File: config.mk
export PLATFORM = ihp-sg13g2
export DESIGN_NAME = control_logic
export DESIGN_NICKNAME = d
export VERILOG_FILES = /design/src/rtl/control_logic.sv
export SDC_FILE = /design/constraint.sdc
export NUM_CORES = 1
export LEC_CHECK = 0
export ABC_AREA = 1
export BUFFER_PORTS_ARGS = -buffer_cell sg13g2_buf_2
export CAP_MARGIN = 20
export CORE_ASPECT_RATIO = 0.6
export CORE_MARGIN = 20
export CORE_UTILIZATION = 30
export DETAILED_ROUTE_END_ITERATION = 10
export PLACE_DENSITY = 0.52
export SLEW_MARGIN = 40
export SYNTH_ARGS = -nofsm -noshare
export SYNTH_HDL_FRONTEND = slang
export SYNTH_SLANG_ARGS = --single-unit
File: constraint.sdc
create_clock -name clk -period 2.3 [get_ports clk]
set_input_delay 0.115 -clock clk [delete_from_list [all_inputs] [get_ports clk]]
set_output_delay 0.115 -clock clk [all_outputs]
set_load 0.02 [all_outputs]
File: src/rtl/control_logic.sv
// Command/control core of an 8259A-compatible interrupt controller (8086 mode).
// Decodes the ICW/OCW writes and holds the configuration. Runs the two-pulse
// INTA acknowledge and drives the vector byte. Also produces the mask, EOI,
// rotation, freeze and latch controls for the IRR/ISR/priority blocks, and the
// master/slave cascade signalling.
module control_logic (
    input  logic       clk,
    input  logic       reset_n,
    input  logic [7:0] internal_data_bus,
    input  logic       ICW_1,
    input  logic       ICW_2_4,
    input  logic       OCW_1,
    input  logic       OCW_2,
    input  logic       OCW_3,
    input  logic       read,
    input  logic [2:0] casc_in,
    output logic [2:0] casc_out,
    output logic       casc_io,
    input  logic       slave_program_n,
    output logic       slave_program_or_enable_buffer,
    input  logic       interrupt_acknowledge_n,
    output logic       interrupt_to_cpu,
    output logic [7:0] control_logic_data,
    output logic       level_or_edge_toriggered_config,
    output logic       enable_read_register,
    output logic       read_register_isr_or_irr,
    input  logic [7:0] interrupt,
    input  logic [7:0] highest_level_in_service,
    output logic [7:0] interrupt_mask,
    output logic [7:0] end_of_interrupt,
    output logic [2:0] priority_rotate,
    output logic       freeze,
    output logic       latch_in_service,
    output logic [7:0] clear_interrupt_request,
    output logic       single_or_cascade_config,
    output logic       call_address_interval_4_or_8_config,
    output logic       set_icw4_config,
    output logic       buffered_mode_config,
    output logic       buffered_master_or_slave_config,
    output logic       auto_eoi_config
);

    typedef enum logic [1:0] {CMD_READY, WAIT_ICW2, WAIT_ICW3, WAIT_ICW4} cmd_state_t;
    typedef enum logic [1:0] {ACK_IDLE, ACK_FIRST, ACK_SECOND} ack_state_t;

    cmd_state_t cmd_state;
    ack_state_t ack_state;
    logic       inta_prev;
    logic [4:0] vector_base;
    logic [7:0] cascade_device_config;
    logic       auto_rotate;
    logic [7:0] ack_level;
    logic       drive_data;

    logic       inta_fall;
    logic       inta_rise;
    logic       is_master;
    logic       drive_enable;
    logic       ack_done;
    logic [2:0] ack_index;
    logic [2:0] hlis_index;

    // One-hot to binary level number; the lowest set bit wins if several are set.
    function automatic logic [2:0] onehot_to_index(input logic [7:0] v);
        logic [2:0] idx;
        idx = 3'd0;
        for (int i = 7; i >= 0; i--) begin
            if (v[i]) idx = 3'(i);
        end
        return idx;
    endfunction

    assign inta_fall  = inta_prev & ~interrupt_acknowledge_n;
    assign inta_rise  = ~inta_prev & interrupt_acknowledge_n;
    assign ack_index  = onehot_to_index(ack_level);
    assign hlis_index = onehot_to_index(highest_level_in_service);

    // In buffered mode the SP/EN pin is an output, so the M/S bit decides the role.
    assign is_master = buffered_mode_config ? buffered_master_or_slave_config : slave_program_n;

    // A cascaded slave only answers when the master selects its ID on CAS.
    assign drive_enable = single_or_cascade_config | is_master |
                          (casc_in == cascade_device_config[2:0]);

    // Trailing edge of the second INTA pulse; an ICW1 in the same cycle cancels it.
    assign ack_done = inta_rise & (ack_state == ACK_SECOND) & ~ICW_1;

    assign enable_read_register = read & (ack_state == ACK_IDLE);

    // Master drives the slave ID on CAS only for levels that have a slave attached.
    assign casc_out = ((ack_state != ACK_IDLE) && is_master && !single_or_cascade_config &&
                       cascade_device_config[ack_index]) ? ack_index : 3'd0;

    // Buffer enable is active low and only used in buffered mode.
    assign slave_program_or_enable_buffer = buffered_mode_config ?
        ~(((ack_state == ACK_SECOND) & drive_data) | enable_read_register) : 1'b1;

    // Initialisation sequence, operation commands, EOI and rotation.
    always_ff @(posedge clk or negedge reset_n) begin
        if (!reset_n) begin
            cmd_state                           <= CMD_READY;
            level_or_edge_toriggered_config     <= 1'b0;
            call_address_interval_4_or_8_config <= 1'b0;
            single_or_cascade_config            <= 1'b0;
            set_icw4_config                     <= 1'b0;
            vector_base                         <= '0;
            cascade_device_config               <= '0;
            auto_eoi_config                     <= 1'b0;
            buffered_master_or_slave_config     <= 1'b0;
            buffered_mode_config                <= 1'b0;
            interrupt_mask                      <= '0;
            read_register_isr_or_irr            <= 1'b0;
            auto_rotate                         <= 1'b0;
            priority_rotate                     <= 3'b111;
            end_of_interrupt                    <= '0;
        end else begin
            end_of_interrupt <= '0;
            if (ICW_1) begin
                level_or_edge_toriggered_config     <= internal_data_bus[3];
                call_address_interval_4_or_8_config <= internal_data_bus[2];
                single_or_cascade_config            <= internal_data_bus[1];
                set_icw4_config                     <= internal_data_bus[0];
                interrupt_mask                      <= '0;
                read_register_isr_or_irr            <= 1'b0;
                auto_eoi_config                     <= 1'b0;
                buffered_mode_config                <= 1'b0;
                buffered_master_or_slave_config     <= 1'b0;
                auto_rotate                         <= 1'b0;
                priority_rotate                     <= 3'b111;
                cmd_state                           <= WAIT_ICW2;
            end else begin
                if (ICW_2_4) begin
                    case (cmd_state)
                        WAIT_ICW2: begin
                            vector_base <= internal_data_bus[7:3];
                            if (!single_or_cascade_config) cmd_state <= WAIT_ICW3;
                            else if (set_icw4_config)      cmd_state <= WAIT_ICW4;
                            else                           cmd_state <= CMD_READY;
                        end
                        WAIT_ICW3: begin
                            cascade_device_config <= internal_data_bus;
                            cmd_state <= set_icw4_config ? WAIT_ICW4 : CMD_READY;
                        end
                        WAIT_ICW4: begin
                            auto_eoi_config                 <= internal_data_bus[1];
                            buffered_master_or_slave_config <= internal_data_bus[2];
                            buffered_mode_config            <= internal_data_bus[3];
                            cmd_state                       <= CMD_READY;
                        end
                        default: cmd_state <= CMD_READY;
                    endcase
                end
                if (OCW_1 && cmd_state == CMD_READY) interrupt_mask <= internal_data_bus;
                if (OCW_2) begin
                    case (internal_data_bus[7:5])
                        3'b001: end_of_interrupt <= highest_level_in_service;
                        3'b011: end_of_interrupt <= 8'b1 << internal_data_bus[2:0];
                        3'b101: begin
                            end_of_interrupt <= highest_level_in_service;
                            priority_rotate  <= hlis_index;
                        end
                        3'b111: begin
                            end_of_interrupt <= 8'b1 << internal_data_bus[2:0];
                            priority_rotate  <= internal_data_bus[2:0];
                        end
                        3'b110: priority_rotate <= internal_data_bus[2:0];
                        3'b100: auto_rotate <= 1'b1;
                        3'b000: auto_rotate <= 1'b0;
                        default: ;
                    endcase
                end
                if (OCW_3 && internal_data_bus[1]) read_register_isr_or_irr <= internal_data_bus[0];
                if (ack_done && auto_eoi_config) begin
                    end_of_interrupt <= ack_level;
                    if (auto_rotate) priority_rotate <= ack_index;
                end
            end
        end
    end

    // INTA acknowledge sequence, request to the CPU and cascade direction.
    // inta_prev resets high so an idle-high INTA never looks like an edge.
    always_ff @(posedge clk or negedge reset_n) begin
        if (!reset_n) begin
            ack_state               <= ACK_IDLE;
            inta_prev               <= 1'b1;
            freeze                  <= 1'b0;
            latch_in_service        <= 1'b0;
            clear_interrupt_request <= '0;
            control_logic_data      <= '0;
            ack_level               <= '0;
            drive_data              <= 1'b0;
            interrupt_to_cpu        <= 1'b0;
            casc_io                 <= 1'b0;
        end else begin
            inta_prev               <= interrupt_acknowledge_n;
            latch_in_service        <= 1'b0;
            clear_interrupt_request <= '0;
            casc_io                 <= is_master & ~single_or_cascade_config;
            case (ack_state)
                ACK_IDLE: begin
                    if (inta_fall) begin
                        freeze                  <= 1'b1;
                        latch_in_service        <= 1'b1;
                        clear_interrupt_request <= interrupt;
                        ack_level               <= interrupt;
                        interrupt_to_cpu        <= 1'b0;
                        ack_state               <= ACK_FIRST;
                    end else if (interrupt != 8'h00) begin
                        interrupt_to_cpu <= 1'b1;
                    end
                end
                ACK_FIRST: begin
                    if (inta_fall) begin
                        drive_data <= drive_enable;
                        if (drive_enable) control_logic_data <= {vector_base, ack_index};
                        ack_state <= ACK_SECOND;
                    end
                end
                ACK_SECOND: begin
                    if (inta_rise) begin
                        freeze             <= 1'b0;
                        control_logic_data <= '0;
                        drive_data         <= 1'b0;
                        ack_state          <= ACK_IDLE;
                    end
                end
                default: ack_state <= ACK_IDLE;
            endcase
            if (ICW_1) begin
                freeze             <= 1'b0;
                control_logic_data <= '0;
                drive_data         <= 1'b0;
                ack_state          <= ACK_IDLE;
            end
        end
    end

endmodule

======== Word level (Yosys, flattened, before mapping) ========
Index checks and enable logic that the tools add are counted.
W data, S select, Z words.
storage, ports and cells
  flip-flop bits (word level) ............. 75
  input bits .............................. 37
  output and inout bits ................... 52
  word-level logic and storage cells ...... 166
cells by class
  order comparisons ....................... 1
  equal/unequal tests ..................... 16
  shifts and indexed selects .............. 1
  muxes and demuxes ....................... 74
  bitwise operators ....................... 15
  reduce and logical (&&, ||, !) cells .... 34
operators with widths
  kind                   number
  $mux W8                11
  $mux W3                21
  $pmux W8 S2            2
  $mux W1                25
  $mux W2                8
  $reduce_and A3 Y1      5
  $reduce_bool A2 Y1     7
  $eq A3 B3 Y1 const B   4
  $ne A3 B3 Y1 const B   4
  $reduce_bool A3 Y1     3
  $reduce_and A2 Y1      4
  $reduce_bool A8 Y1     1
  $shl A1 B3 Y8 const A  1
  $and A1 B1 Y1          7
  $eq A2 B2 Y1 const B   3
  $logic_and A1 B1 Y1    6
  $pmux W1 S2            3
  $pmux W2 S3            1
  $pmux W3 S2            1
  $reduce_or A2 Y1       3
  $not A1 Y1             5
  $eq A2 B1 Y1 const B   2
  $logic_not A2 Y1       2
  $lt A3 B4 Y1 const B   1
  9 further kinds        11

======== Longest topological paths before layout ========
Gate-level depths: netlist (run 1).
  depth after elaboration ................. 13
  gate-level depth with buffers ........... 13
  mapped depth without buffers ............ 13

======== Worst setup path before layout (run 1) ========
OpenSTA, ideal clock, no wires.
  kind .................................... register -> output
  from .................................... reg ack_level[6]
  to ...................................... out casc_out[0]
  arrival time ............................ 1.019 ns
  data required time ...................... 2.185 ns
  path slack .............................. 1.166 ns
  stages on the path, launching flop included .. 13
  path buffers ............................ 0
  cell sequence ........................... dfrbpq_1 > inv_4 > nand2_2 > nand2_2 > nand2_2 > nand2_2 > nand2_2 > nand2_2 > nand2_2 > nand2b_1 > nand3b_1 > nor2b_1 > nor3_1
between the ends
  word-level cells in the longest chain between the ends .. 11
ends and longest elaborated chain
  item                           line  source
  start, declared                52    logic [7:0] ack_level;
  start signal, assigned         206   ack_level <= interrupt;
  $mux W3 * (7 in series)        68    if (v[i]) idx = 3'(i);
  $bmux W1 S3                    92    cascade_device_config[ack_index]) ? ack_index : 3'd0;
  $mux W1 (not written as such)  92
  $logic_and A1 B1 Y1            91    assign casc_out = ((ack_state != ACK_IDLE) && is_master && !single_or_cascade_config &&
  $mux W3 *                      92
  end, declared                  17    output logic [2:0] casc_out,
Every way passes the cells marked *; elsewhere a longest branch is shown, timed or not. The select of a mux whose other input is x is not followed.

======== Final worst setup path (run 1) ========
Ends and elaborated chain as after synthesis.

==> flow_summary.yaml, run 1 <==
die:
  die-area_mm2: 0.03547
  dieHeight_um: 154.1
  die_x_um: 230.2
  nWellTaps: 0
  core_area_mm2: 0.02078
  ios: 89
  start_util_pct: 31.32
  rows: 29
finish:
  antennaDiodeCount: 0
  layout.nets: 594
  num-fill-cells: 1318
  area_growth_pct: 28.93
  drive_gt1_share_pct: 23.57
worst_setup_path:
  cp-end-kind: "output pin"
  start_kind: "flop"
  reg2reg_depth: 7
  ff2ff_setup_slack_ps: 1070
  r2r_start: "ack_state[1]$_DFFE_PN0P_"
  startpoint: "ack_level[6]$_DFFE_PN0P_"
  reg2reg_to: "priority_rotate[1]$_DFF_PN1_"
  cp.arrival_ps: 1580
  worstPathRequired_ps: 2180
  cp_max_fo: 8
  path_class: "flop to output pin"
power_and_ir_drop:
  p_int_mw: 3.236
  power_density_mw_per_mm2: 485.9
  p_leak_nw: 820.7
  p_switching_mw: 0.8413
  power_mw: 4.078
  comb_power_share_pct: 12.8
  ir_drop_mv: 5.282
  swShare_pct: 20.63
  seqPwrFrac_pct: 50.7
  p_clk_share_pct: 36.5
cts:
  cts_made_buffers: 17
  ctsHtreeMaxLevel: 4
  clk_path_buf_depth: 2
  clk_pin_slew_ps: 30
  cts_tree: "built"
  cts_setup_buffers: 0
  cts_root_buf: "buf_8"
  clkSinkCount: 75
  clkLatencyLatePin_ps: 300
outcome:
  violations: "max-fanout violations"
  status: "finished with violations"
logic_synthesis:
  avgSynthCellArea_um2: 15.54
  ys_seq_area_share_pct: 56.44
  syn_inst: 419
  synth_warnings: 1
  ys_types: 25
  synth_nets: 456
  ys_ff_latch: 75
  syn_area_mm2: 0.006510
grt:
  grt_overflow: 0
  track_usage_pct: 6.152
  grt_pass1_wl_um: 23770
  antenna_found_initial: 0
  grt_max_degree: 17
  grt_pass1_vias: 3424
timing:
  holdWs_ps: 24.32
  hold_viol: 0
  drv_fanout: 1
  setup_ws_ps: 600.0
  tns_ps: 0
  setup_viol: 0
  slew_violations: 0
  fin_worst_skew_ps: 11.38
  fin_crit_sh_pct: 73.91
  rsz0062_at_grt: "no"
  tightest_slew_ps: 267.8
  max_freq_mhz: 588.2
  min_period_ps: 1700
  slew_headroom_pct: 89.32
drt:
  routedWlPerCell_um: 28.72
  drc: 0
  drtAntennaViolNets: 0
  num_vias: 3058
  wirelength_um: 16090
  drtPass1Iterations: 4
  viasPerCell: 5.461
  drt_iter0_drc: 115
min_path:
  hold_path.class: "input pin to flop"
  min-delay-start: "internal_data_bus[3]"
  min_path_cells: 3
  worstHoldEndpoint: "vector_base[0]$_DFFE_PN0P_"
run:
  cap_violations: 0
placed_design:
  place.gp.congestion: 0.5288
  port_buffers: 88
  dpl.hpwl_um: 13150
  dp_slack_ps: 916.0
## worst max path at each step
| stage | cells after the start | slack [ps] | end |
|---|---|---|---|
| 3_3_place_gp | 14 | 990 | casc_out[0] |
| 3_5_place_dp | 14 | 920 | casc_out[1] |
| 4_1_cts | 14 | 590 | casc_out[1] |
| 2_1_floorplan | 12 | 1170 | casc_out[0] |
| 5_1_grt | 14 | 410 | casc_out[1] |
| 6_report | 14 | 600 | casc_out[0] |
## final cells by class
cell class	instances	area [um2]	share of cell area (%)
clock buffer	17	749.3	8.928
clock inverter	5	27.22	0.3243
inverter	77	440.9	5.253
multi-input combinational	258	2322	27.67
sequential	75	3674	43.77
timing repair buffer	128	1179	14.05
## stage by stage
step,std cells,cell area (um2),util [%]
floorplan,419,6510,-
global placement,528,7454,35.86
detailed placement,528,7454,35.86
CTS,560,8393,40.38
global route,560,8393,40.38
finish,560,8393,40.38
## flip-flops by register name, summed over array words and instances, names as in the netlist, 2 cells and up
register / cells
ack_level: 8
ack_state: 2
cascade_device_config: 8
clear_interrupt_request: 8
cmd_state: 2
control_logic_data: 8
end_of_interrupt: 8
interrupt_mask: 8
priority_rotate: 3
vector_base: 5
## layer usage
metal | wire length, um | global-route usage, % | share of wire (%) | vias up
Metal5 | 0 | 0 | 0 | -
Metal4 | 111 | 0 | 0.69 | 0
Metal3 | 9200 | 12.77 | 57 | 25
Metal2 | 6773 | 11.62 | 42 | 1347
Metal1 | - | - | - | 1686
## cells in the final DEF (no fill, tap or decap), types with 10 or more instances in the layout
cell,instances
nand3_1,30
buf_1,30
inv_1,74
a21oi_1,25
nand2_2,11
nor2_1,30
dlygate4sd3_1,10
dfrbpq_1,75
o21ai_1,64
buf_2,88
a21o_1,11
buf_16,16
nand2_1,52
## cells in the mapped netlist
cell type / number / area share, %
nor2_2: 4 / 0.67
nand2b_2: 1 / 0.22
buf_1: 5 / 0.56
a22oi_1: 1 / 0.17
and2_1: 5 / 0.70
nand2b_1: 2 / 0.28
nand2_1: 52 / 5.8
nand3b_1: 2 / 0.39
inv_2: 6 / 0.67
nand4_1: 3 / 0.50
a21o_1: 11 / 2.1
a221oi_1: 1 / 0.22
xnor2_1: 3 / 0.67
nor3_1: 8 / 1.1
nand3_1: 30 / 4.2
inv_4: 2 / 0.33
o21ai_1: 64 / 8.9
a21oi_1: 25 / 3.5
dfrbpq_1: 75 / 56
buf_2: 4 / 0.56
nor2_1: 30 / 3.3
nor2b_1: 2 / 0.28
nand2_2: 11 / 1.8
inv_1: 69 / 5.8
nor3_2: 3 / 0.75
## worst max-delay path, cell delays in order (launching register included)
cell	delay (ps)
dfrbpq_1	240
inv_4	40
nand2_2	30
nand2_2	50
nand2_2	40
nand2_2	50
nand2_2	30
nand2_2	60
nand2_2	40
buf_1	170
nor2_1	60
nand3b_1	100
nor2b_1	90
nor3_1	140
buf_2	140
## power groups by stage
stage | Sequential, mW | Clock (mW) | Combinational (mW)
floorplan | 2.10 | 0 | 0.276
detailed placement | 2.08 | 0 | 0.516
global placement | 2.08 | 0 | 0.506
finish | 2.07 | 1.49 | 0.521
global route | 2.08 | 1.56 | 0.584
CTS | 2.07 | 1.51 | 0.530
## timing repair
| item | CTS | global route |
|---|---|---|
| gates resized for setup | 0 | 0 |
| endpoints found under the hold margin | 10 | 0 |
| hold buffers | 10 | 0 |
## kinds of logic after synthesis
group,Yosys count,synth area share [%]
DFF,75,56.44
and+or+nand+nor,153,20.07
buffers and inverters,86,7.887
AOI/OAI and AO/OA,102,14.94
xor gates and xnor gates,3,0.6689
No activity file was read; power rests on OpenSTA's default activity.
==> run 2: changes to the inputs <==
- clock period: 2.3 -> 1.7 ns (I/O delays scaled with it)
==> flow_summary.yaml, run 2 (synthesized netlist as in run 1, its figures left out) <==
die:
  ios: 89
  rows: 29
  core_area_mm2: 0.02078
  die_x_um: 230.2
  start_util_pct: 31.32
  dieHeight_um: 154.1
  die-area_mm2: 0.03547
  nWellTaps: 0
cts:
  clk_pin_slew_ps: 30
  clkSinkCount: 75
  cts_setup_buffers: 0
  clk_path_buf_depth: 2
  cts_made_buffers: 17
  ctsHtreeMaxLevel: 4
  clkLatencyLatePin_ps: 300
  cts_tree: "built"
  cts_root_buf: "buf_8"
finish:
  final_cell_area_mm2: 0.008493
  drive_gt1_share_pct: 23.77
  fin_cells: 568
  area_growth_pct: 30.46
  final_common_cell: "buf_2"
  layout.nets: 602
  final_cell_mix: "buf_2, inv_1, dfrbpq_1, o21ai_1, nand2_1"
  antennaDiodeCount: 0
min_path:
  min-delay-start: "internal_data_bus[0]"
  hold_path.class: "input pin to flop"
  worstHoldEndpoint: "interrupt_mask[0]$_DFFE_PN0P_"
  min_path_cells: 3
worst_setup_path:
  startpoint: "ack_level[6]$_DFFE_PN0P_"
  r2r_start: "ack_state[1]$_DFFE_PN0P_"
  reg2reg_to: "end_of_interrupt[1]$_DFF_PN0_"
  worstPathRequired_ps: 1620
  ff2ff_setup_slack_ps: 470
  cpMaxStageDelayCell: "dfrbpq_2"
  cp_cell_sequence: "inv_4, nand2_2, nand2_2, nand2_2, nand2_2, nand2_2, nand2_2, nand2_2, buf_2, nor2_1, nand3b_1, nor2b_1, nor3_1, buf_2"
  cp.arrival_ps: 1500
  cpPeakStageDelay_ps: 220
  path_class: "flop to output pin"
  cp-end-kind: "output pin"
  cp_max_fo: 8
  start_kind: "flop"
  cpMostUsedCell: "nand2_2"
  reg2reg_depth: 8
power_and_ir_drop:
  ir_drop_mv: 14.39
  seqPwrFrac_pct: 50.5
  p_clk_share_pct: 36.4
  power_density_mw_per_mm2: 653.4
  p_int_mw: 4.390
  p_leak_nw: 818.6
  p_switching_mw: 1.158
  comb_power_share_pct: 13.1
  swShare_pct: 20.87
outcome:
  status: "finished with violations"
  violations: "max-fanout violations"
timing:
  min_period_ps: 1584
  slew_violations: 0
  drv_fanout: 1
  fin_worst_skew_ps: 3.812
  tns_ps: 0
  setup_viol: 0
  setup_ws_ps: 116.3
  hold_viol: 0
  fin_crit_sh_pct: 93.16
  slew_headroom_pct: 89.02
  max_freq_mhz: 631.4
  rsz0062_at_grt: "no"
  tightest_slew_ps: 275.3
placed_design:
  placed_cell_area_mm2: 0.007483
  dpl.hpwl_um: 13230
  place.gp.congestion: 0.5244
  port_buffers: 88
  dp_slack_ps: 343.6
  placedCellCount: 532
drt:
  drtAntennaViolNets: 0
  routedWlPerCell_um: 28.76
  drt_iter0_drc: 160
  drc: 0
  drtPass1Iterations: 4
  num_vias: 3175
  wirelength_um: 16340
  viasPerCell: 5.590
grt:
  grt_max_degree: 17
  track_usage_pct: 6.180
  grt_overflow: 0
  grt_pass1_vias: 3492
  grt_pass1_wl_um: 23810
  antenna_found_initial: 0
run:
  cap_violations: 0
## run 2: cell types whose count changed in the layout (fill, tap and decap cells not counted)
cell / before / now
dfrbpq_1: 75 / 73
dlygate4sd3_1: 10 / 14
buf_2: 88 / 89
dfrbpq_2: 0 / 2
buf_1: 30 / 33
## run 2: area by class of cell
cell class,count,area [um2]
clock buffer,17,749.3
multi-input combinational,258,2322
sequential,75,3678
timing repair buffer,136,1276
inverter,77,440.9
clock inverter,5,27.22
fill,1306,12290
## run 2: repair_timing
action                                  in CTS  in global routing
gates resized for setup                      0                  3
hold buffers                                14                  0
endpoints found under the setup margin       0                  3
hold endpoints to repair                    14                  0
## run 2: worst max-delay path by stage
stage | to | slack [ps]
floorplan | casc_out[0] | 600
global placement | casc_out[0] | 430
detailed placement | casc_out[1] | 340
CTS | casc_out[1] | 6
global route | casc_out[1] | 1
finish | casc_out[1] | 120
## run 2: critical path: cells and delay by family, from the launching register on
| family | cells | cell delay (ps) |
|---|---|---|
| buffers and inverters | 3 | 300 |
| flip-flops | 1 | 220 |
| AND/OR/NAND/NOR | 11 | 670 |
## run 2: per-layer routing
layer	routed length (um)	part of all wire, %	up-vias	GRT usage [%]
Metal5	29	0.18	-	0
Metal4	144	0.88	4	0.03704
Metal3	9297	57	36	13.13
Metal2	6866	42	1426	11.26
Metal1	-	-	1709	-
## run 2: power by group through the flow
stage          clock, mW  sequential, mW  combinational (mW)
2_1_floorplan          0            2.84               0.373
5_1_grt             2.11            2.82               0.806
4_1_cts             2.05            2.80               0.731
3_3_place_gp           0            2.82               0.690
6_report            2.02            2.80               0.729
3_5_place_dp           0            2.82               0.704
## run 2: through the flow
stage | hold WS (ps) | power, mW | utilization [%]
final | 20.76 | 5.549 | 40.86
after global routing | 21.82 | 5.738 | 40.86
after CTS | 4.886 | 5.584 | 40.84
after detailed placement | 230.7 | 3.526 | 36.00
after global placement | 229.2 | 3.511 | 36.00
after floorplan | 137.7 | 3.213 | -
==> run 3: changes to the inputs <==
- CELL_PAD_IN_SITES_DETAIL_PLACEMENT: default -> 0
- CELL_PAD_IN_SITES_GLOBAL_PLACEMENT: default -> 1
- PLACE_DENSITY: 0.52 -> 0.63
- clock period: 1.7 -> 2 ns (I/O delays scaled with it)
==> flow_summary.yaml, run 3 (synthesized netlist as in run 1, its figures left out) <==
power_and_ir_drop:
  p_leak_nw: 823.5
  power_density_mw_per_mm2: 560.1
  ir_drop_mv: 12.05
drt:
  wirelength_um: 16210
  drc: 0
  drtPass1Iterations: 4
  num_vias: 3127
  drt_iter0_drc: 138
  drtAntennaViolNets: 0
  viasPerCell: 5.594
  routedWlPerCell_um: 28.99
cts:
  clk_pin_slew_ps: 30
  clkSinkCount: 75
  ctsHtreeMaxLevel: 4
  cts-resized-gates: 0
  cts_root_buf: "buf_8"
  cts_made_buffers: 17
  cts_tree: "built"
  clkLatencyLatePin_ps: 290
  clk_path_buf_depth: 2
worst_setup_path:
  start_kind: "flop"
  ff2ff_setup_slack_ps: 790
  cpLargestDelayFamily: "simple AND/OR/NAND/NOR gates"
  reg2reg_depth: 7
  cpPeakStageDelay_ps: 250
  cp.arrival_ps: 1580
  cp_num_buf_inv: 3
  cp-end-kind: "output pin"
  path_class: "flop to output pin"
  reg2reg_to: "ack_level[6]$_DFFE_PN0P_"
  r2r_start: "ack_state[0]$_DFFE_PN0P_"
  cpMaxStageDelayCell: "dfrbpq_1"
  cp_max_fo: 8
  worstPathRequired_ps: 1900
  cp_cell_sequence: "inv_4, nand2_2, nand2_2, nand2_2, nand2_2, nand2_2, nand2_2, nand2_2, buf_1, nor2_1, nand3b_1, nor2b_1, nor3_1, buf_2"
  cpMostUsedCell: "nand2_2"
outcome:
  violations: "max-fanout violations"
  status: "finished with violations"
timing:
  setup_viol: 0
  fin_crit_sh_pct: 83.83
  slew_violations: 0
  drv_fanout: 1
  rsz0062_at_grt: "no"
  fin_worst_skew_ps: 4.105
  min_period_ps: 1677
  holdWs_ps: 14.22
  max_freq_mhz: 596.4
  tns_ps: 0
  hold_viol: 0
  setup_ws_ps: 323.3
  tightest_slew_ps: 268.6
  slew_headroom_pct: 89.29
die:
  dieHeight_um: 154.1
  die-area_mm2: 0.03547
  rows: 29
  start_util_pct: 31.32
  core_area_mm2: 0.02078
  die_x_um: 230.2
  nWellTaps: 0
  ios: 89
placed_design:
  dp_slack_ps: 647.0
  place.gp.congestion: 0.5289
  dpl.hpwl_um: 13110
  port_buffers: 88
  placedCellCount: 527
grt:
  grt_pass1_vias: 3539
  grt_overflow: 0
  grt_max_degree: 17
  antenna_found_initial: 0
  track_usage_pct: 6.177
  grt_pass1_wl_um: 24030
min_path:
  worstHoldEndpoint: "clear_interrupt_request[0]$_DFF_PN0_"
  min-delay-start: "interrupt[0]"
  hold_path.class: "input pin to flop"
  min_path_cells: 3
finish:
  seq_area_mm2: 0.003674
  final_common_cell: "buf_2"
  area_growth_pct: 28.85
  fin_cells: 559
  multi_input_area_mm2: 0.002322
  layout.nets: 593
  antennaDiodeCount: 0
  num-fill-cells: 1317
  final_cell_mix: "buf_2, dfrbpq_1, inv_1, o21ai_1, nand2_1"
  drive_gt1_share_pct: 23.79
run:
  cap_violations: 0
## run 3: cell types whose count changed in the layout (fill, tap and decap cells not counted), sizes merged
cell         previous run  this run
dlygate4sd3            14        10
buf                   139       134
## run 3: timing repair
| action | in CTS | in global routing |
|---|---|---|
| endpoints found under the hold margin | 10 | 0 |
| setup buffers | 0 | 0 |
| hold buffers | 10 | 0 |
## run 3: worst min-delay path: cells and delay by family
kind	cells	cell delay, ps
buf+inv	2	110
simple gates	1	60
## run 3: layer usage
| metal | share of wire [%] | track usage, % | wire (um) |
|---|---|---|---|
| Metal2 | 41 | 11.15 | 6692 |
| Metal3 | 59 | 13.24 | 9495 |
| Metal4 | 0.10 | 0 | 17 |
| Metal5 | 0 | 0 | 0 |
## run 3: area by class of cell
type	instances	area share (%)
clock buffer	17	8.934
clock inverter	5	0.3245
inverter	77	5.256
multi-input combinational	258	27.69
sequential	75	43.80
timing repair buffer	127	14.00
## run 3: where the power goes
group          total, mW  switching, mW  internal [mW]
clock               1.72          0.521           1.20
sequential          2.37         0.0872           2.29
combinational      0.599          0.367          0.232
total               4.70          0.976           3.72
## run 3: worst max-delay path by stage
stage | startpoint | end | depth (start not counted)
after floorplan | ack_level[6]$_DFFE_PN0P_ | casc_out[0] | 12
after global placement | ack_level[6]$_DFFE_PN0P_ | casc_out[0] | 14
after detailed placement | ack_level[6]$_DFFE_PN0P_ | casc_out[1] | 14
after CTS | ack_level[6]$_DFFE_PN0P_ | casc_out[1] | 14
after global routing | ack_level[6]$_DFFE_PN0P_ | casc_out[0] | 14
final | ack_level[6]$_DFFE_PN0P_ | casc_out[1] | 14
## run 3: through the flow
step	util, %	area [um2]	total power, mW
finish	40.36	8388	4.698
global route	40.36	8388	4.868
CTS	40.36	8388	4.733
detailed placement	35.84	7448	2.987
global placement	35.84	7448	2.981
floorplan	-	6510	2.731
